$ cat config.mk
export PLATFORM = ihp-sg13g2
export DESIGN_NAME = red_stats_accumulator
export DESIGN_NICKNAME = d
export VERILOG_FILES = /design/src/rtl/red_stats_accumulator.sv
export SDC_FILE = /design/constraint.sdc
export NUM_CORES = 1
export LEC_CHECK = 0
export ABC_CLOCK_PERIOD_IN_PS = 2260
export BUFFER_PORTS_ARGS = -buffer_cell sg13g2_buf_2
export CAP_MARGIN = 40
export CORE_ASPECT_RATIO = 0.6
export CORE_MARGIN = 22
export CORE_UTILIZATION = 47
export DETAILED_ROUTE_END_ITERATION = 10
export PLACE_DENSITY = 0.7
export SKIP_LAST_GASP = 1
export SLEW_MARGIN = 20
export SYNTH_ARGS = -nofsm -noshare
export SYNTH_HDL_FRONTEND = slang
export SYNTH_SLANG_ARGS = --single-unit
$ cat constraint.sdc
create_clock -name clk -period 2.26 [get_ports clk]
set_input_delay 0.113 -clock clk [delete_from_list [all_inputs] [get_ports clk]]
set_output_delay 0.113 -clock clk [all_outputs]
set_load 0.05 [all_outputs]
$ cat src/rtl/red_stats_accumulator.sv
// red_stats_accumulator
// Collects relative error distance (RED) samples from the divider error
// path over a window of 2^LOG2_N accepted samples. At the end of the window
// it reports the mean, rounded half-up, and the largest sample seen. It never
// back-pressures the upstream stage, and it takes samples only while a
// window is open.
//
// Ports:
//   clk        rising-edge clock
//   reset      asynchronous active-low reset; clears all state
//   start      opens or restarts a window; sampled every cycle, ignored in CALC
//   red_valid  red_in carries a sample this cycle
//   red_in     unsigned RED sample
//   red_ready  high while a window is open (ACCUM); informational only
//   busy       high in ACCUM or CALC
//   done       one-cycle pulse when mred/max_red are written
//   mred       rounded mean of the last completed window
//   max_red    maximum sample of the last completed window
//   sample_cnt samples accepted in the current window
module red_stats_accumulator #(
  parameter int unsigned XLEN   = 32,
  parameter int unsigned LOG2_N = 4
) (
  input  logic              clk,
  input  logic              reset,
  input  logic              start,
  input  logic              red_valid,
  input  logic [XLEN-1:0]   red_in,
  output logic              red_ready,
  output logic              busy,
  output logic              done,
  output logic [XLEN-1:0]   mred,
  output logic [XLEN-1:0]   max_red,
  output logic [LOG2_N:0]   sample_cnt
);

  localparam int unsigned SUMW = XLEN + LOG2_N;
  localparam int unsigned WIN  = 1 << LOG2_N;
  localparam logic [LOG2_N:0] LAST_CNT = (LOG2_N + 1)'(WIN - 1);
  localparam logic [SUMW-1:0] HALF     = SUMW'(WIN / 2);

  typedef enum logic [1:0] {
    S_IDLE,
    S_ACCUM,
    S_CALC,
    S_DONE
  } state_t;

  state_t          state;
  logic [SUMW-1:0] sum;
  logic [XLEN-1:0] max_w;
  logic [SUMW-1:0] sum_rnd;

  // The rounding add cannot carry out of SUMW. The largest possible sum is
  // N*(2^XLEN-1), and adding N/2 to it still leaves it below 2^SUMW.
  assign sum_rnd   = sum + HALF;
  assign red_ready = (state == S_ACCUM);
  assign busy      = (state == S_ACCUM) || (state == S_CALC);

  always_ff @(posedge clk or negedge reset) begin
    if (!reset) begin
      state      <= S_IDLE;
      sum        <= '0;
      max_w      <= '0;
      sample_cnt <= '0;
      done       <= 1'b0;
      mred       <= '0;
      max_red    <= '0;
    end else begin
      done <= 1'b0;
      case (state)
        S_IDLE, S_DONE: begin
          if (start) begin
            sum        <= '0;
            max_w      <= '0;
            sample_cnt <= '0;
            state      <= S_ACCUM;
          end
        end
        S_ACCUM: begin
          // start wins over a coincident valid; that sample is dropped
          if (start) begin
            sum        <= '0;
            max_w      <= '0;
            sample_cnt <= '0;
          end else if (red_valid) begin
            sum        <= sum + {{LOG2_N{1'b0}}, red_in};
            if (red_in > max_w) max_w <= red_in;
            sample_cnt <= sample_cnt + 1'b1;
            if (sample_cnt == LAST_CNT) state <= S_CALC;
          end
        end
        S_CALC: begin
          mred    <= sum_rnd[SUMW-1:LOG2_N];
          max_red <= max_w;
          done    <= 1'b1;
          state   <= S_DONE;
        end
        default: state <= S_IDLE;
      endcase
    end
  end

endmodule

$ cat ihp-sg13g2_excerpts/config.mk
# Some lines of ihp-sg13g2/config.mk
# The design's config.mk overrides what is set with ?=.
export DONT_USE_CELLS += \
sg13g2_lgcp_1 \
sg13g2_sighold \
sg13g2_slgcp_1 \
sg13g2_dfrbp_2
export MIN_ROUTING_LAYER    ?= Metal2
export MAX_ROUTING_LAYER    ?= Metal5
$ cat ihp-sg13g2_excerpts/tech.lef
# Some lines of ihp-sg13g2/lef/sg13g2_tech.lef
LAYER Metal1
  TYPE ROUTING ;
  DIRECTION HORIZONTAL ;
  PITCH 0.42 ;
  WIDTH 0.16 ;
END Metal1
LAYER Metal2
  TYPE ROUTING ;
  DIRECTION VERTICAL ;
  PITCH 0.48 ;
  WIDTH 0.20 ;
END Metal2
LAYER Metal3
  TYPE ROUTING ;
  DIRECTION HORIZONTAL ;
  PITCH 0.42 ;
  WIDTH 0.20 ;
END Metal3
LAYER Metal4
  TYPE ROUTING ;
  DIRECTION VERTICAL ;
  PITCH 0.48 ;
  WIDTH 0.20 ;
END Metal4
LAYER Metal5
  TYPE ROUTING ;
  DIRECTION HORIZONTAL ;
  PITCH 0.42 ;
  WIDTH 0.20 ;
END Metal5
# Some lines of ihp-sg13g2/lef/sg13g2_stdcell.lef
SITE CoreSite
  CLASS CORE ;
  SIZE 0.48 BY 3.78 ;
END CoreSite
$ cat ihp-sg13g2_excerpts/setRC.tcl
# Some lines of ihp-sg13g2/setRC.tcl
# kohm/um and pF/um, for estimates until the routed wires are extracted.
set_layer_rc -layer Metal2 -resistance 2.53519E-03 -capacitance 1.69121E-04
set_layer_rc -layer Metal3 -resistance 1.54329E-03 -capacitance 1.82832E-04
set_layer_rc -layer Metal4 -resistance 6.31424E-04 -capacitance 1.66454E-04
set_layer_rc -layer Metal5 -resistance 6.84051E-04 -capacitance 8.57431E-05
set_wire_rc -signal -resistance 2.07259E-03 -capacitance 1.73072E-04
set_wire_rc -clock -resistance 2.48603E-03 -capacitance 1.44812E-04
$ cat ihp-sg13g2_excerpts/cells.lib
/* An excerpt, not the whole library; the values are those that the flow read. It holds, for a
   selection of cell families, the type with the most total area after synthesis (run 1). It also
   covers part of the worst setup path after synthesis (run 1). Some of that path's arcs have their
   delay table, in full. Everything else is left out. */
/* ihp-sg13g2/lib/sg13g2_stdcell_typ_1p20V_25C.lib */
library (sg13g2_stdcell_typ_1p20V_25C) {
  delay_model : table_lookup;
  capacitive_load_unit (1,pf);
  leakage_power_unit : "1pW";
  time_unit : "1ns";
  voltage_unit : "1V";
  nom_temperature : 25;
  nom_voltage : 1.2;
  operating_conditions (sg13g2_stdcell_typ_1p20V_25C) {
    process : 1;
    temperature : 25;
    voltage : 1.2;
  }
  lu_table_template (TIMING_DELAY_7x7ds1) {
    variable_1 : input_net_transition;
    variable_2 : total_output_net_capacitance;
  }
  cell (sg13g2_dfrbpq_1) {
    area : 48.9888;
    cell_leakage_power : 510.516;
    pin (Q) {
      direction : "output";
      function : "IQ";
      max_capacitance : 0.3;
    }
    pin (CLK) {
      direction : "input";
      capacitance : 0.00276968;
    }
    pin (D) {
      direction : "input";
      capacitance : 0.00141962;
    }
    pin (RESET_B) {
      direction : "input";
      capacitance : 0.00508666;
    }
    ff (IQ,IQN) {
      clear : "RESET_B'";
      clocked_on : "CLK";
      next_state : "D";
    }
  }
  cell (sg13g2_mux2_1) {
    area : 18.144;
    cell_leakage_power : 246.339;
    pin (X) {
      direction : "output";
      function : "(!S*A0)+(S*A1)";
      max_capacitance : 0.3;
    }
    pin (A0) {
      direction : "input";
      capacitance : 0.00278055;
    }
    pin (A1) {
      direction : "input";
      capacitance : 0.00288461;
    }
    pin (S) {
      direction : "input";
      capacitance : 0.00505031;
    }
  }
  cell (sg13g2_nand2_2) {
    area : 10.8864;
    pin (Y) {
      direction : "output";
      function : "!(A*B)";
      max_capacitance : 0.6;
      timing () {
        related_pin : "B";
        timing_sense : negative_unate;
        timing_type : combinational;
        cell_fall (TIMING_DELAY_7x7ds1) {
          index_1 ("0.0186, 0.0966, 0.174, 0.3294, 0.6408, 1.263, 2.5074");
          index_2 ("0.001, 0.0468, 0.078, 0.1296, 0.216, 0.36, 0.6");
          values ( \
            "0.0335398, 0.133185, 0.199677, 0.309473, 0.493418, 0.799786, 1.31017", \
            "0.0573555, 0.170153, 0.237361, 0.347459, 0.53152, 0.838136, 1.34871", \
            "0.0707263, 0.201703, 0.271956, 0.383336, 0.567648, 0.874229, 1.38559", \
            "0.0874377, 0.253501, 0.332187, 0.450887, 0.638709, 0.946017, 1.45676", \
            "0.109149, 0.33448, 0.431088, 0.567201, 0.771483, 1.08904, 1.60204", \
            "0.141235, 0.454795, 0.580609, 0.752435, 0.993675, 1.34648, 1.8855", \
            "0.190172, 0.620193, 0.797667, 1.02807, 1.33693, 1.76615, 2.37824" \
          );
        }
      }
    }
    pin (A) {
      direction : "input";
      capacitance : 0.00559162;
    }
    pin (B) {
      direction : "input";
      capacitance : 0.00571313;
    }
  }
  cell (sg13g2_o21ai_1) {
    area : 9.072;
    cell_leakage_power : 126.64;
    pin (Y) {
      direction : "output";
      function : "!((A1+A2)*B1)";
      max_capacitance : 0.3;
      timing () {
        related_pin : "A2";
        timing_sense : negative_unate;
        timing_type : combinational;
        cell_rise (TIMING_DELAY_7x7ds1) {
          index_1 ("0.0186, 0.0966, 0.174, 0.3294, 0.6408, 1.263, 2.5074");
          index_2 ("0.001, 0.0234, 0.039, 0.0648, 0.108, 0.18, 0.3");
          values ( \
            "0.0584838, 0.216364, 0.323736, 0.501108, 0.797254, 1.29094, 2.11355", \
            "0.0878974, 0.251992, 0.359716, 0.537206, 0.834034, 1.32767, 2.1505", \
            "0.108542, 0.286795, 0.394957, 0.572486, 0.869307, 1.3633, 2.186", \
            "0.138326, 0.351492, 0.466028, 0.646014, 0.942668, 1.43697, 2.25916", \
            "0.182284, 0.454787, 0.590403, 0.787454, 1.09313, 1.58775, 2.4096", \
            "0.246029, 0.602823, 0.773941, 1.01491, 1.36082, 1.8818, 2.7062", \
            "0.341258, 0.812032, 1.03885, 1.34698, 1.78162, 2.39048, 3.28783" \
          );
        }
      }
    }
    pin (A1) {
      direction : "input";
      capacitance : 0.00337155;
    }
    pin (A2) {
      direction : "input";
      capacitance : 0.0033406;
    }
    pin (B1) {
      direction : "input";
      capacitance : 0.00320963;
    }
  }
}
**Use of the excerpt's cells after synthesis (run 1)**

Instances and area:

| library cell | number | total area (µm²) |
|---|---|---|
| dfrbpq_1 | 140 | 6858.4 |
| mux2_1 | 66 | 1197.5 |
| o21ai_1 | 130 | 1179.4 |
| nand2_2 | 2 | 21.8 |
| other types (28) | 803 | 7567.3 |
| total | 1141 | 16824.4 |

**Worst setup path after synthesis (run 1), arc by arc**

Ideal clock, no wire load.

- Path kind: reg-to-reg
- Launch clock arrival: 0.0000 ns

Arcs:

| library cell | arc | edge in and out | input slew (ns) | fanout | load capacitance (pF) | arc delay (ns) |
|---|---|---|---|---|---|---|
| dfrbpq_1 | CLK->Q | rise->rise | 0.0000 | 1 | 0.0087 | 0.1698 |
| buf_8 | A->X | rise->rise | 0.0467 | 9 | 0.0285 | 0.0803 |
| and4_1 | D->X | rise->rise | 0.0289 | 1 | 0.0027 | 0.1495 |
| buf_2 | A->X | rise->rise | 0.0376 | 4 | 0.0139 | 0.0850 |
| nand4_1 | C->Y | rise->fall | 0.0407 | 4 | 0.0164 | 0.2094 |
| nor4_2 | C->Y | fall->rise | 0.2158 | 2 | 0.0082 | 0.1836 |
| nand4_1 | C->Y | rise->fall | 0.1500 | 3 | 0.0104 | 0.1958 |
| or4_1 | B->X | fall->fall | 0.1622 | 2 | 0.0107 | 0.2626 |
| nor4_2 | C->Y | fall->rise | 0.0672 | 4 | 0.0139 | 0.1839 |
| and4_2 | D->X | rise->rise | 0.1792 | 3 | 0.0137 | 0.2472 |
| and2_2 | B->X | rise->rise | 0.0639 | 2 | 0.0111 | 0.1231 |
| nand2_2 | B->Y | rise->fall | 0.0424 | 1 | 0.0050 | 0.0500 |
| xor2_1 | B->X | fall->fall | 0.0362 | 1 | 0.0032 | 0.0939 |
| o21ai_1 | A2->Y | fall->rise | 0.0470 | 1 | 0.0014 | 0.0721 |

- Data arrival time: 2.1062 ns
- Required time: 2.1317 ns
- Slack: 0.0255 ns

==> results.md, run 1 <==
- Max-fanout violation count: 1
- Final setup violation count: 0
- Post-Syn Nets: 1177
- Worst-path fanout max: 8
- Hold Path Class: input pin to flip-flop
- Leading area contributor after synthesis: dfrbpq_1
- Die footprint: 0.0549 mm^2
- Clock sinks: 140
- Least-Margin Pin Slew: 0.474 ns
- Initial antenna violation count: 0
- Final Slew Violations: 0
- Syn avg cell area: 14.7 um^2
- First-pass DRT Iterations: 4
- Non-filler cells, final: 1344
- Placed insts: between 1000 and 1500
- Startpoint Class: flip-flop
- Post-route ant nets: 0
- DRC errors left: 0
- DP HPWL: roughly 30 mm
- Most common cell after layout, fill and taps aside: dfrbpq_1
- Min Clock Period, post-route: 2.17 ns
- Yosys warns: 1
- First-pass GRT wire length: about 59 mm
- Crit path max-delay family: compound AO/OA/AOI/OAI gates
- R2r setup slk: 0.09 ns
- Total Power: 0.00770 W
- Final setup TNS: 0 ns
- Via density: 6.30
- Final Hold Viols: 0
- Core area: approximately 0.035 mm^2
- Part of the cycle the worst path needs: 0.961
- Die Span X: 288 um
- GRT Total Usage: 0.0914
- CTS clk-pin slew, worst paths: 0.03 ns
- Req. time, crit path: 2.52 ns
- WL Metal2: 18.0 mm
- Max_cap viols: 0
- CTS buffer count: 49
- Final net count: roughly 1400
- Sequential fraction of the synthesis area: 0.408
- Count of different cell masters after synthesis: 32
- Crit-path cells: buf_2, nor2_1, nor4_1, o21ai_1, o21ai_1, a21oi_2, o21ai_1, o21ai_1, a21oi_1, a221oi_1, buf_2, nor3_1, mux2_1
- ANT cells: 0
- Starting Density: 0.480
- Status: finished, violations left
- Power Density: 393 mW/mm^2
- Lkg Pwr: 1080 nW
- Skew-Pair Late Insertion Delay: ~0.38 ns
- Via count of the routed design: approximately 8500
- Setup CP Type: flip-flop to flip-flop
- Slowest-stage cell, CP: o21ai_1
- Post-synth top area share: 0.408
- Share of post-route cells with drive strength above 1: 0.132
- IO buf count: 107
- Clock root buffer: buf_8
- CP Buf/Inv Count: 2
- Final Skew: 0.00915 ns
- Max Buffers Root-to-Sink: 3
- Violated checks: max-fanout violations
- Top post-synthesis cells by area: dfrbpq_1 41%, mux2_1 7.1%, o21ai_1 7.0%, xnor2_1 5.0%, nand2_1 4.7%
- Starting DRT DRC Count: about 400
- Row cnt: 38
- Synthesized instance count: between 1000 and 1500
- CTS tree: done
- Final WL: 38.4 mm
- Metal3 wire len: 19.2 mm
- Peak supply drop: 15400 uV
- Synth Cell Area: 0.0168 mm^2
- Hold_ws: 0.0273 ns
- Post-synth top flop: dfrbpq_1
- CP Capture Type: flip-flop
- Grt total ovfl: 0
- Max-slew headroom: 0.811
- Most frequent CP cell: o21ai_1
- Most frequent cells in the layout: 140 x dfrbpq_1, 131 x buf_1, 130 x o21ai_1
- Tap cells: 0
- Routed WL per cell: ~29 um
- Top-Level Pins: around 110
- Crit-path max cell delay: 0.19 ns
- RSZ-0062 raised after global routing: yes
- Worst Path Arrival: approximately 2.4 ns
- Routability Congestion: a little over 0.5
- Yosys reg bits: 140
- Largest net degree at the start of global routing: 17
- Number of global-route vias before repair: about 8800
- FMAX: about 460 MHz
- P&R area growth vs syn: 16.4%
- H-tree depth: 5
- Die H: around 190 um
- Metal4 routed WL: 1.13 mm
[cell families (layout without fill, tap and decap cells)]
family                 count (synthesis)  in the layout  share of synthesized area
flip-flops                           140            140                      0.408
AO/OA/AOI/OAI                        232            232                      0.136
XOR/XNOR                              88             88                     0.0759
buffers and inverters                158            361                     0.0674
AND/OR/NAND/NOR                      457            457                      0.242
multiplexers                          66             66                     0.0712
[state kept, by name, summed over array words and instances (netlist names)]
signal and flops:
sum 36, max_red 32, max_w 32, mred 32, sample_cnt 5, state 2, done 1
[worst paths after layout]
check                                     start                       to  cells past startpoint
setup / recovery             sum[4]$_DFFE_PN0P_      sum[34]$_DFFE_PN0P_                     13
hold / removal                       red_in[18]    max_w[18]$_DFFE_PN0P_                      3
setup reg to reg             sum[4]$_DFFE_PN0P_      sum[34]$_DFFE_PN0P_                     13
hold reg to reg            mred[15]$_DFFE_PN0P_     mred[15]$_DFFE_PN0P_                      2
max in group asynchronous                 reset  max_red[27]$_DFFE_PN0P_                      4
min in group asynchronous                 reset   max_red[9]$_DFFE_PN0P_                      2
[per-stage QoR]
stage	utilization	setup WS [ns]	instance area, um^2
after floorplan	-	0.0255	16800
after global placement	0.512	0.104	17900
after detailed placement	0.512	-0.0147	17900
after CTS	0.557	0.00562	19500
after global routing	0.559	-0.0270	19600
final	0.559	0.0888	19600
[cells in the mapped netlist, drive strengths merged (32+ instances only)]
cell type	number
inv	49
nor2	72
and2	64
xnor2	58
o21ai	130
nand2	111
a21oi	51
mux2	66
dfrbpq	140
nand3	32
buf	109
nor3	58
[layer usage]
| metal | vias up | part of all wire | GRT usage |
|---|---|---|---|
| Metal4 | 2 | 0.029 | 0.00255 |
| Metal2 | 3874 | 0.47 | 0.200 |
| Metal5 | - | 0.00036 | 0 |
| Metal3 | 205 | 0.50 | 0.166 |
| Metal1 | 4384 | - | - |
[cell type report]
| type | instances | area (um^2) |
|---|---|---|
| fill | 1931 | 15400 |
| multi-input combinational | 843 | 8850 |
| sequential | 140 | 6860 |
| timing repair buffer | 251 | 2040 |
| clock buffer | 49 | 1500 |
| inverter | 49 | 267 |
| clock inverter | 12 | 65.3 |
[worst register-to-register path, stage delays in order, from the launching register on]
cell      delay [ns]
dfrbpq_1        0.18
buf_2           0.13
nor2_1          0.06
nor4_1          0.17
o21ai_1         0.14
o21ai_1         0.19
a21oi_2         0.16
o21ai_1         0.18
o21ai_1         0.18
a21oi_1         0.14
a221oi_1        0.06
buf_2           0.13
nor3_1          0.13
mux2_1          0.19
[power by group]
part	switching (W)	total, W	internal (W)
combinational	0.000570	0.000965	0.000395
clock	0.000948	0.00306	0.00211
sequential	0.000133	0.00367	0.00354
[what timing repair did]
action | in CTS | in global routing
resized for setup | 1 | 4
hold buffers | 0 | 0
endpoints found under the setup margin | 3 | 42
pin swaps | 1 | 8
setup buffers | 0 | 7
No activity file was read; power rests on OpenSTA's default activity.
==> run 2: changes to the inputs <==
MAX_ROUTING_LAYER = Metal4   (was default)
==> run 2 against run 1 <==
The run still ends with max-fanout violations unresolved. Critical path type unchanged. Global-route usage is 3.6 points higher. Largest power group unchanged. Non-clock buffer count stayed put. Critical endpoint unchanged. Combinational power hardly changed. Utilization hardly changed. Design area hardly changed. Final cell count stayed put. Via count is 0.18% lower. Largest cell class unchanged. First-iteration DRC count is 3.5% higher.
==> results.md, run 2 (synthesis results as in run 1) <==
- R2r setup slk: 0.10 ns
- Top reg by flops: sum
- Die Span X: a little under 300 um
- Via density: 6.29
- Row cnt: 38
- Max_cap viols: 0
- Final Skew: a little under 0.009 ns
- Routed WL per cell: 28.6 um
- Area of the multi-input gates: 0.00886 mm^2
- Startpoint Class: flip-flop
- Share of post-route cells with drive strength above 1: 0.133
- Final worst slack: 0.101 ns
- Via count of the routed design: 8450
- Post-route ant nets: 0
- P&R area growth vs syn: 16.5%
- Max reg flops: 36
- Hold endpoint: max_w[18]$_DFFE_PN0P_
- Status: finished, violations left
- Top-Level Pins: 108
- Fillers: just under 2000
- Peak supply drop: 15300 uV
- Final WL: 38.4 mm
- Final Slew Violations: 0
- Hold Path Class: input pin to flip-flop
- Die footprint: about 0.055 mm^2
- Violated checks: max-fanout violations
- FMAX: 463 MHz
- ANT cells: 0
- Largest net degree at the start of global routing: 17
- Tap cells: 0
- CTS tree: done
- Clock root buffer: buf_8
- Final setup violation count: 0
- Most frequent CP cell: o21ai_1
- H-tree depth: 5
- Initial antenna violation count: 0
- Worst R2R Start: sum[4]$_DFFE_PN0P_
- Starting DRT DRC Count: a little over 400
- DP HPWL: 30.2 mm
- Core area: around 0.035 mm^2
- Least-Margin Pin Slew: 0.466 ns
- NetSw: 0.00165 W
- Total Power: 0.00770 W
- Part of the cycle the worst path needs: 0.955
- Starting Density: 0.480
- Clock sinks: 140
- Crit-path max cell delay: about 0.20 ns
- Metal4 routed WL: 1.14 mm
- Reg2reg end: sum[34]$_DFFE_PN0P_
- DRC errors left: 0
- Most common cell after layout, fill and taps aside: dfrbpq_1
- Lkg Pwr: 1080 nW
- Setup CP Type: flip-flop to flip-flop
- Die H: about 190 um
- First-pass GRT wire length: just under 60 mm
- Max-slew headroom: 0.814
- Power Density: 393 mW/mm^2
- RSZ-0062 raised after global routing: yes
- First-pass DRT Iterations: 4
- Final Hold Viols: 0
- Switching Share: 0.214
- Metal3 wire len: 19.2 mm
- Hold Startpoint: red_in[18]
- WL Metal2: 18.1 mm
- Skew-Pair Late Insertion Delay: 0.38 ns
- CTS clk-pin slew, worst paths: 0.03 ns
- Routability Congestion: 0.623
- Max-fanout violation count: 1
- Req. time, crit path: 2.52 ns
- Slowest-stage cell, CP: o21ai_1
- P_int: 0.00605 W
- Most frequent cells in the layout: 140 x dfrbpq_1, 131 x buf_1, 130 x o21ai_1
- CP Capture Type: flip-flop
- CTS buffer count: 49
- Grt total ovfl: 0
- Number of global-route vias before repair: 8809
- Clock group share of total power: 0.398
- GRT Total Usage: 0.127
- Final net count: 1370
- Worst slack, placed: -0.0147 ns
- IO buf count: approximately 110
- Max Buffers Root-to-Sink: 3
- Worst Path Arrival: approximately 2.4 ns
- FF-to-FF path depth: 13
- Hold Path Depth: 3
- Min Clock Period, post-route: 2.16 ns
- Gate power share: 0.125
- Worst-path fanout max: 8
- Crit-path cells: buf_4, nor2_1, nor4_1, o21ai_1, o21ai_1, a21oi_2, o21ai_1, o21ai_1, nand3_1, a221oi_1, buf_2, nor3_1, mux2_1
- Sequential fraction of design power: 0.477
- Register area: 0.00686 mm^2
==> run 2: changes by cell type in the layout (fill, tap and decap cells not counted) <==
cell     previous run  this run
a21oi_2             1         2
buf_2             119       118
buf_4               1         2
a21oi_1            50        49
==> run 2: per-stage QoR <==
stage / TNS [ns] / cell area, um^2 / hold slack [ns] / utilization / std cells
CTS: 0 / 19500 / 0.00439 / 0.557 / 1337
floorplan: 0 / 16800 / 0.210 / - / 1141
finish: 0 / 19600 / 0.0276 / 0.560 / 1344
global placement: 0 / 17900 / 0.272 / 0.512 / 1276
global route: -0.0754 / 19600 / 0.00484 / 0.560 / 1344
detailed placement: -0.0209 / 17900 / 0.275 / 0.512 / 1276
==> run 2: power by group through the flow <==
stage / sequential (W) / combinational (W) / clock [W]
6_report: 0.00367 / 0.000967 / 0.00306
2_1_floorplan: 0.00361 / 0.000761 / 0
5_1_grt: 0.00369 / 0.00106 / 0.00320
3_3_place_gp: 0.00369 / 0.000912 / 0
4_1_cts: 0.00367 / 0.000942 / 0.00308
3_5_place_dp: 0.00370 / 0.000935 / 0
==> run 2: repair_timing <==
action                                  CTS  global route
setup buffers                             0             7
hold buffers                              0             0
endpoints found under the setup margin    3            42
resized for setup                         1             6
pin swaps                                 1            11
==> run 2: cell type report <==
| cell class | count | area share |
|---|---|---|
| clock buffers | 49 | 0.0767 |
| clock inverters | 12 | 0.00333 |
| inverters | 49 | 0.0136 |
| multi-input cells | 843 | 0.452 |
| flip-flops and latches | 140 | 0.350 |
| repair buffers | 251 | 0.105 |
==> run 2: layer usage <==
metal / up-vias / part of all wire / global-route usage
Metal1: 4379 / - / -
Metal5: - / 0 / -
Metal4: 0 / 0.030 / 0.00255
Metal3: 215 / 0.50 / 0.167
Metal2: 3856 / 0.47 / 0.200
==> run 2: worst max-delay path by stage <==
| stage | from | endpoint | slack (ns) | depth (start not counted) |
|---|---|---|---|---|
| CTS | sum[3]$_DFFE_PN0P_ | mred[30]$_DFFE_PN0P_ | 0.006 | 13 |
| finish | sum[4]$_DFFE_PN0P_ | sum[34]$_DFFE_PN0P_ | 0.10 | 13 |
| global route | sum[4]$_DFFE_PN0P_ | mred[23]$_DFFE_PN0P_ | -0.02 | 13 |
| global placement | sum[4]$_DFFE_PN0P_ | sum[35]$_DFFE_PN0P_ | 0.10 | 13 |
| detailed placement | sum[4]$_DFFE_PN0P_ | sum[34]$_DFFE_PN0P_ | -0.01 | 13 |
| floorplan | sum[4]$_DFFE_PN0P_ | mred[29]$_DFFE_PN0P_ | 0.03 | 13 |
==> run 2: worst max-delay path, delay by kind of cell (launching register included) <==
| family | cells | cell delay (ns) |
|---|---|---|
| AO/OA/AOI/OAI | 6 | 0.95 |
| buffers and inverters | 2 | 0.25 |
| flip-flops | 1 | 0.18 |
| multiplexers | 1 | 0.19 |
| AND/OR/NAND/NOR | 4 | 0.46 |
==> run 3: changes to the inputs <==
PLACE_DENSITY = 0.8   (was 0.7)
==> run 3 against run 2 <==
The flow still finishes with violations (max-fanout violations). Critical path depth decreased by 1. Global-route usage about the same. Design area increased by 0.43%. Sequential cell count unchanged. Hold slack improved by 0.025 ns. First-iteration DRC count decreased by 5.6%. Clock skew increased by 0.00090 ns. Critical endpoint is now mred[29]$_DFFE_PN0P_.
==> results.md, run 3 (synthesis results as in run 1) <==
- DP HPWL: ~30 mm
- Placed insts: 1269
- Clock root buffer: buf_8
- H-tree depth: 5
- Initial antenna violation count: 0
- Lkg Pwr: 1080 nW
- Final Slew Violations: 0
- CTS tree: done
- GRT Total Usage: 0.127
- Violated checks: max-fanout violations
- CTS clk-pin slew, worst paths: around 0.030 ns
- Final net count: approximately 1400
- Slowest-stage cell, CP: and4_2
- Routability Congestion: 0.629
- Via count of the routed design: 8635
- Worst Path Arrival: 2.41 ns
- IO buf count: 107
- Startpoint Class: flip-flop
- First-pass GRT wire length: 59.2 mm
- Top reg by flops: sum
- Skew-Pair Late Insertion Delay: 0.38 ns
- Most frequent cells in the layout: 140 x dfrbpq_1, 130 x o21ai_1, 129 x buf_1
- Max-slew headroom: 0.842
- Starting Density: 0.480
- Least-Margin Pin Slew: 0.395 ns
- Peak supply drop: between 6000 and 7000 uV
- Final setup violation count: 0
- CTS buffer count: about 50
- Hold Path Depth: 4
- CP Capture Type: flip-flop
- Part of the cycle the worst path needs: 0.960
- Die Span X: just under 300 um
- Max reg flops: 36
- Largest net degree at the start of global routing: 17
- Top-Level Pins: 108
- Max Buffers Root-to-Sink: 3
- Min Clock Period, post-route: 2.17 ns
- Req. time, crit path: 2.50 ns
- Power Density: 393 mW/mm^2
- Setup CP Type: flip-flop to flip-flop
- CP Buf/Inv Count: 1
- Crit path max-delay family: simple AND/OR/NAND/NOR gates
- RSZ-0062 raised after global routing: yes
- Routed WL per cell: between 20 and 30 um
- First-pass DRT Iterations: 5
- FF-to-FF path depth: 12
- Row cnt: 38
- Worst-path fanout max: 3
- Core area: 0.0350 mm^2
- Tap cells: 0
- Number of global-route vias before repair: 8856
- FMAX: 461 MHz
- Crit-path max cell delay: 0.27 ns
- Max-fanout violation count: 1
- Crit-path cells: and4_1, nand4_1, buf_2, nor4_2, nand4_1, or4_1, nor4_2, and4_2, and2_2, nand2_2, xor2_1, o21ai_1
- Grt total ovfl: 0
- Die H: ~190 um
- Most common cell after layout, fill and taps aside: dfrbpq_1
- Starting DRT DRC Count: 388
- Final core occ: 0.562
- Max_cap viols: 0
- Final Skew: 0.00956 ns
- P&R area growth vs syn: 17.0%
- Die footprint: 0.0549 mm^2
- Via density: roughly 6.4
- ANT cells: 0
- Hold Path Class: input pin to flip-flop
- WP depth: 12
- DRC errors left: 0
- Final WL: 38.4 mm
- Clock sinks: 140
- Post-route ant nets: 0
- Non-filler cells, final: 1348
- Share of post-route cells with drive strength above 1: 0.136
- Final Hold Viols: 0
- Status: finished, violations left
run 3: changes by cell type in the layout (fill, tap and decap cells not counted), moves of 2 or more:
| cell | delta |
|---|---|
| buf_8 | +3 |
| buf_1 | -2 |
| buf_4 | -2 |
| buf_2 | +4 |
run 3: what timing repair did:
item                                    4_1_cts  5_1_grt
endpoints found under the setup margin        3       32
hold endpoints to repair                      5        0
gates resized for setup                       1        7
setup buffers                                 0       17
pin swaps                                     2       14
hold buffers                                  1        0
run 3: metal layers:
layer   track usage  up-vias  part of all wire  wire, um
Metal1            -     4379                 -         -
Metal4     0.000558        0             0.034      1300
Metal5            -        -                 0         0
Metal3        0.166      247              0.49     19000
Metal2        0.202     4009              0.47     18100
run 3: per-stage QoR:
step	instance area (um^2)	setup WS [ns]	total power [W]	setup TNS, ns	hold slack (ns)
3_5_place_dp	17900	-0.0177	0.00464	-0.0304	0.275
6_report	19700	0.0910	0.00773	0	0.0526
3_3_place_gp	17900	0.0926	0.00460	0	0.272
5_1_grt	19700	-0.0316	0.00797	-0.0827	0.0246
4_1_cts	19500	-0.00313	0.00769	-0.00313	0.0242
2_1_floorplan	16800	0.0255	0.00437	0	0.210
run 3: final cells by class:
class                   count  area, um^2
inverters                  49         267
clock buffers              49        1500
clock inverters            12        65.3
fillers                  1890       15300
repair buffers            255        2130
multi-input cells         843        8860
flip-flops and latches    140        6860
run 3: worst register-to-register path, stage by stage (launching register included):
cell and delay (ns):
dfrbpq_1 0.18, and4_1 0.17, nand4_1 0.12, buf_2 0.13, nor4_2 0.12, nand4_1 0.18, or4_1 0.23, nor4_2 0.23
and4_2 0.27, and2_2 0.14, nand2_2 0.06, xor2_1 0.11, o21ai_1 0.10
run 3: worst paths after layout:
check	end	slack, ns	from
worst max-delay path	mred[29]$_DFFE_PN0P_	0.09	sum[4]$_DFFE_PN0P_
worst min-delay path	sum[0]$_DFFE_PN0P_	0.05	red_in[0]
worst max register to register	mred[29]$_DFFE_PN0P_	0.09	sum[4]$_DFFE_PN0P_
worst min register to register	mred[20]$_DFFE_PN0P_	0.28	mred[20]$_DFFE_PN0P_
max in group asynchronous	mred[23]$_DFFE_PN0P_	1.17	reset
min in group asynchronous	max_red[7]$_DFFE_PN0P_	0.37	reset
run 3: where the power goes:
group | internal, W | total [W] | switching (W)
logic | 0.000415 | 0.000997 | 0.000581
registers | 0.00354 | 0.00367 | 0.000133
clock network | 0.00211 | 0.00306 | 0.000945
total | 0.00607 | 0.00773 | 0.00166
